## src/rtl/irq_encoder_8_3.sv

```systemverilog
// Registered 8-to-3 priority interrupt encoder with mask and IRQ/ACK/EOI handshake.
// Define IRQ_EDGE_EN for rising-edge request capture; default build is level-triggered.
module irq_encoder_8_3 (
    input  logic       clk,
    input  logic       rst,
    input  logic       E,
    input  logic [7:0] R,
    input  logic       MASK_WE,
    input  logic [7:0] MASK_IN,
    input  logic       ACK,
    input  logic       EOI,
    output logic       IRQ,
    output logic [2:0] VEC,
    output logic       BUSY
);

    typedef enum logic [1:0] {
        IDLE    = 2'd0,
        REQ     = 2'd1,
        SERVICE = 2'd2
    } state_t;

    state_t     state;
    state_t     state_next;
    logic [7:0] pend;
    logic [7:0] mask;
    logic [7:0] req_events;
    logic [7:0] eligible;
    logic [7:0] clr;
    logic [2:0] top_idx;

`ifdef IRQ_EDGE_EN
    logic [7:0] rprev;

    always_ff @(posedge clk or posedge rst) begin
        if (rst) rprev <= '0;
        else     rprev <= R;
    end

    assign req_events = R & ~rprev;
`else
    assign req_events = R;
`endif

    assign eligible = pend & ~mask;
    assign clr      = (state == REQ && ACK) ? (8'b1 << VEC) : 8'b0;

    // Ascending scan: the last (highest) eligible index overwrites lower ones.
    always_comb begin
        top_idx = 3'd0;
        for (int i = 0; i < 8; i++) begin
            if (eligible[i]) top_idx = 3'(i);
        end
    end

    always_ff @(posedge clk or posedge rst) begin
        if (rst) begin
            state <= IDLE;
            pend  <= '0;
            mask  <= '0;
            VEC   <= '0;
        end else begin
            state <= state_next;
            // Set wins over ACK clear on the same bit.
            pend  <= (pend & ~clr) | req_events;
            if (MASK_WE) mask <= MASK_IN;
            if (state == IDLE && state_next == REQ) VEC <= top_idx;
        end
    end

    always_comb begin
        state_next = state;
        case (state)
            IDLE:    if (E && (eligible != 8'b0)) state_next = REQ;
            REQ:     if (ACK) state_next = SERVICE;
                     else if (!E) state_next = IDLE;
            SERVICE: if (EOI) state_next = IDLE;
            default: state_next = IDLE;
        endcase
    end

    // Outputs decode the state register only, so no input reaches them combinationally.
    always_comb begin
        IRQ  = (state == REQ);
        BUSY = (state == SERVICE);
    end

endmodule
```

## config.mk

```make
export PLATFORM = ihp-sg13g2
export DESIGN_NAME = irq_encoder_8_3
export DESIGN_NICKNAME = d
export VERILOG_FILES = /design/src/rtl/irq_encoder_8_3.sv
export SDC_FILE = /design/constraint.sdc
export NUM_CORES = 1
export LEC_CHECK = 0
export ABC_AREA = 1
export BUFFER_PORTS_ARGS = -buffer_cell sg13g2_buf_4
export CAP_MARGIN = 10
export CORE_AREA = 22 22 85 88
export DETAILED_ROUTE_END_ITERATION = 12
export DIE_AREA = 0 0 107 110
export PLACE_DENSITY = 0.69
export SLEW_MARGIN = 20
export SYNTH_ARGS = -nofsm -noshare
export SYNTH_HDL_FRONTEND = slang
export SYNTH_SLANG_ARGS = --single-unit
export TNS_END_PERCENT = 30
```

## constraint.sdc

```tcl
create_clock -name clk -period 1 [get_ports clk]
set_clock_uncertainty 0.1 [all_clocks]
set_input_delay 0.15 -clock clk [delete_from_list [all_inputs] [get_ports clk]]
set_output_delay 0.15 -clock clk [all_outputs]
set_load 0.05 [all_outputs]
```

==> impl_summary.txt <==
----------------------------------------------------
[Outcome]
  Status ... finished, final reports clean

[STA]
  Worst hold slack ... between 0.01 and 0.015 ns
  Maximum clock frequency ... ~1100 MHz
  Slew Limit Fails ... 0
  Final count of hold timing violations ... 0
  Final period demand of the worst path ... 0.951 ns
  Unrepaired setup endpoints after global routing ... yes
  Max_slew headroom ... 0.931
  Number of failing setup endpoints in the final timing report ... 0
  Share of the clock period used by the worst path after layout ... 0.951
  Pins over their fanout limit ... 0
  Tightest Pin Transition ... around 0.17 ns

[Yosys]
  Dominant combinational cell family by area after synthesis ... simple AND/OR/NAND/NOR gates
  Number of standard cells after synthesis ... 111
  Area share of xor/xnor cells in the synthesized design ... 0
  Leading area contributor after synthesis ... dfrbpq_1
  Area share of the largest cell type after synthesis ... 0.573
  Number of storage elements in the synthesis netlist ... 21
  Area of the mapped netlist ... 0.00180 mm2
  Post-synth net total ... roughly 130
  Leading post-synthesis cells by cell area ... dfrbpq_1 (57%), nand2_1 (11%), a21o_1 (5.7%)
  Synthesized-area fraction occupied by and/or/nand/nor cells ... 0.253
  Average cell area after synthesis ... 16.2 um2
  Mux contribution to synthesized area ... 0
  Share of the yosys chip area belonging to registers ... 0.573
  Count of yosys warnings during synthesis ... 1
  Area fraction in compound gates after synthesis ... 0.117
  Yosys cell types ... 18

[Global route]
  Total global-route track usage ... 0.0445
  Largest net degree at the start of global routing ... 9
  Gr ovfl total ... 0
  Global-route wire length before repair ... between 5 and 6 mm
  Number of global-route vias before repair ... approximately 930
  Number of antenna violations at the first check in global routing ... 0

[Route]
  Metal3 wire length ... approximately 1.5 mm
  DRC violations left ... 0
  Post-detailed-route via-to-cell ratio ... between 5 and 6
  Length of routed Metal4 wiring ... 26 um
  Total number of vias ... 848
  Antenna violation net count after detailed routing ... 0
  Routed wire per std cell ... 20.8 um
  Detailed Route Iter0 Violations ... 55
  DR pass1 iterations ... 4
  Routed Wire Length ... ~3.4 mm
  Wire length the detailed router placed on Metal2 ... roughly 1.8 mm

[Clock network]
  Clock transition at path regs ... roughly 0.06 ns
  Number of sinks handled by clock tree synthesis ... 21
  Clock root cell ... buf_2
  Maximum root-to-sink buffer count ... 2
  Num CTS Buffers ... 5
  Insertion delay to the later sink of the worst-skew pair ... 0.20 ns
  Clock tree from TritonCTS ... done
  H-tree depth reported by CTS ... 2

[Placement]
  Total of buffers placed on input and output ports ... 26
  GPL Wtd Cong ... around 0.52
  HPWL reported at the end of detailed placement ... roughly 2.7 mm
  Area after DPL ... about 0.0022 mm2

[Finish]
  Most common cell after layout, fill and taps aside ... buf_4
  Area of all placed cells without fillers ... between 0.002 and 0.003 mm2
  Net total in the final layout ... 183
  Share of post-route cells with drive strength above 1 ... 0.309
  Most frequent cells in the layout ... buf_4 (27), nand2_1 (24), dfrbpq_1 (20)
  Antenna diodes ... 0
  P&R area growth vs syn ... 39.9%

[Die]
  Number of standard-cell rows in the floorplan ... 17
  Die width ... roughly 110 um
  Placeable Area ... 0.00404 mm2
  Number of well-tap cells placed ... 0
  Full die area ... roughly 0.012 mm2
  Number of ports placed on the die boundary ... 27
  Chip Height ... roughly 110 um
  Starting Density ... 0.445

[Hold path]
  Hold crit path type ... in2reg

[Run]
  Number of maximum-capacitance constraint violations ... 0

[Worst setup path]
  Max FO, Critical Path ... 2
  CP Capture Type ... primary output
  WP data arrival ... approximately 0.70 ns
  Nature of the critical path startpoint ... flip-flop
  Worst EP required ... about 0.75 ns
  Setup Crit Path Kind ... reg2out

[Power and ir drop]
  Leakage power figure ... ~110 nW
  Total power divided by cell area ... slightly below 900 mW/mm2
  Max VDD drop ... ~9.5 mV

----------------------------------------------------
-- power by group --
part           internal (mW)  switching, mW
Combinational          0.257          0.310
Clock                  0.109          0.189
Sequential              1.24         0.0694
-- critical path, stage by stage, from the launching register on --
cell and delay, ns:
dfrbpq_1 0.21, inv_1 0.05, nor2_1 0.12, buf_8 0.13
-- worst paths after layout --
| path | cells past startpoint | from | slack (ns) | end |
|---|---|---|---|---|
| worst min register to register | 2 | mask[3] | 0.20 | mask[3] |
| max in group asynchronous | 3 | rst | 0.44 | pend[3] |
| worst min-delay path | 3 | MASK_IN[4] | 0.01 | mask[4] |
| worst max register to register | 6 | state[0] | 0.07 | pend[2] |
| min in group asynchronous | 2 | rst | 0.18 | pend[4] |
| worst max-delay path | 3 | state[1] | 0.05 | BUSY |
-- stage by stage --
stage                      util  power [mW]  instances  worst slack [ns]  setup TNS, ns
after floorplan               -        1.65        111           -0.0341         -0.172
after global placement    0.547        1.85        140            0.0848              0
after detailed placement  0.547        1.85        140            0.0673              0
after CTS                 0.603        2.17        158            0.0473              0
after global routing      0.622        2.27        162           -0.0155        -0.0403
final                     0.622        2.18        162            0.0490              0
-- area by class of cell --
type                    instances  area (um2)
clock buffers                   5        45.4
clock inverters                 3        16.3
fillers                       210        1530
inverters                      16        96.2
multi-input cells              73         675
flip-flops and latches         21        1030
repair buffers                 44         650
-- registers in the layout (all words and copies together), names as in the netlist --
register	flops
state	2
mask	8
pend	8
VEC	3
-- Yosys cell counts --
| cell type | number |
|---|---|
| inv_4 | 1 |
| inv_1 | 13 |
| nor2b_2 | 1 |
| a21oi_1 | 2 |
| inv_2 | 2 |
| nand2_1 | 26 |
| nor2_2 | 3 |
| nand2b_1 | 3 |
| o21ai_1 | 10 |
| dfrbpq_1 | 21 |
| nand3_1 | 7 |
| nand2_2 | 6 |
| and3_1 | 1 |
| buf_1 | 1 |
| a21o_1 | 8 |
| nor2_1 | 4 |
| nand3b_1 | 1 |
| nor2b_1 | 1 |
-- metal layers --
metal	part of all wire	vias to the layer above	global-route usage
Metal1	-	467	-
Metal2	0.53	377	0.110
Metal3	0.46	4	0.0720
Metal4	0.0077	0	0
Metal5	0	-	0
-- kinds of logic after synthesis --
logic type | after synthesis
compound gates | 20
buf+inv | 17
flops | 21
simple gates | 53
-- timing repair --
| item | CTS | global route |
|---|---|---|
| resized for setup | 0 | 4 |
| hold endpoints to repair | 10 | 3 |
| endpoints found under the setup margin | 0 | 5 |
| setup buffers | 0 | 1 |
| hold buffers | 10 | 3 |
Power figures use the tool's default switching activity.
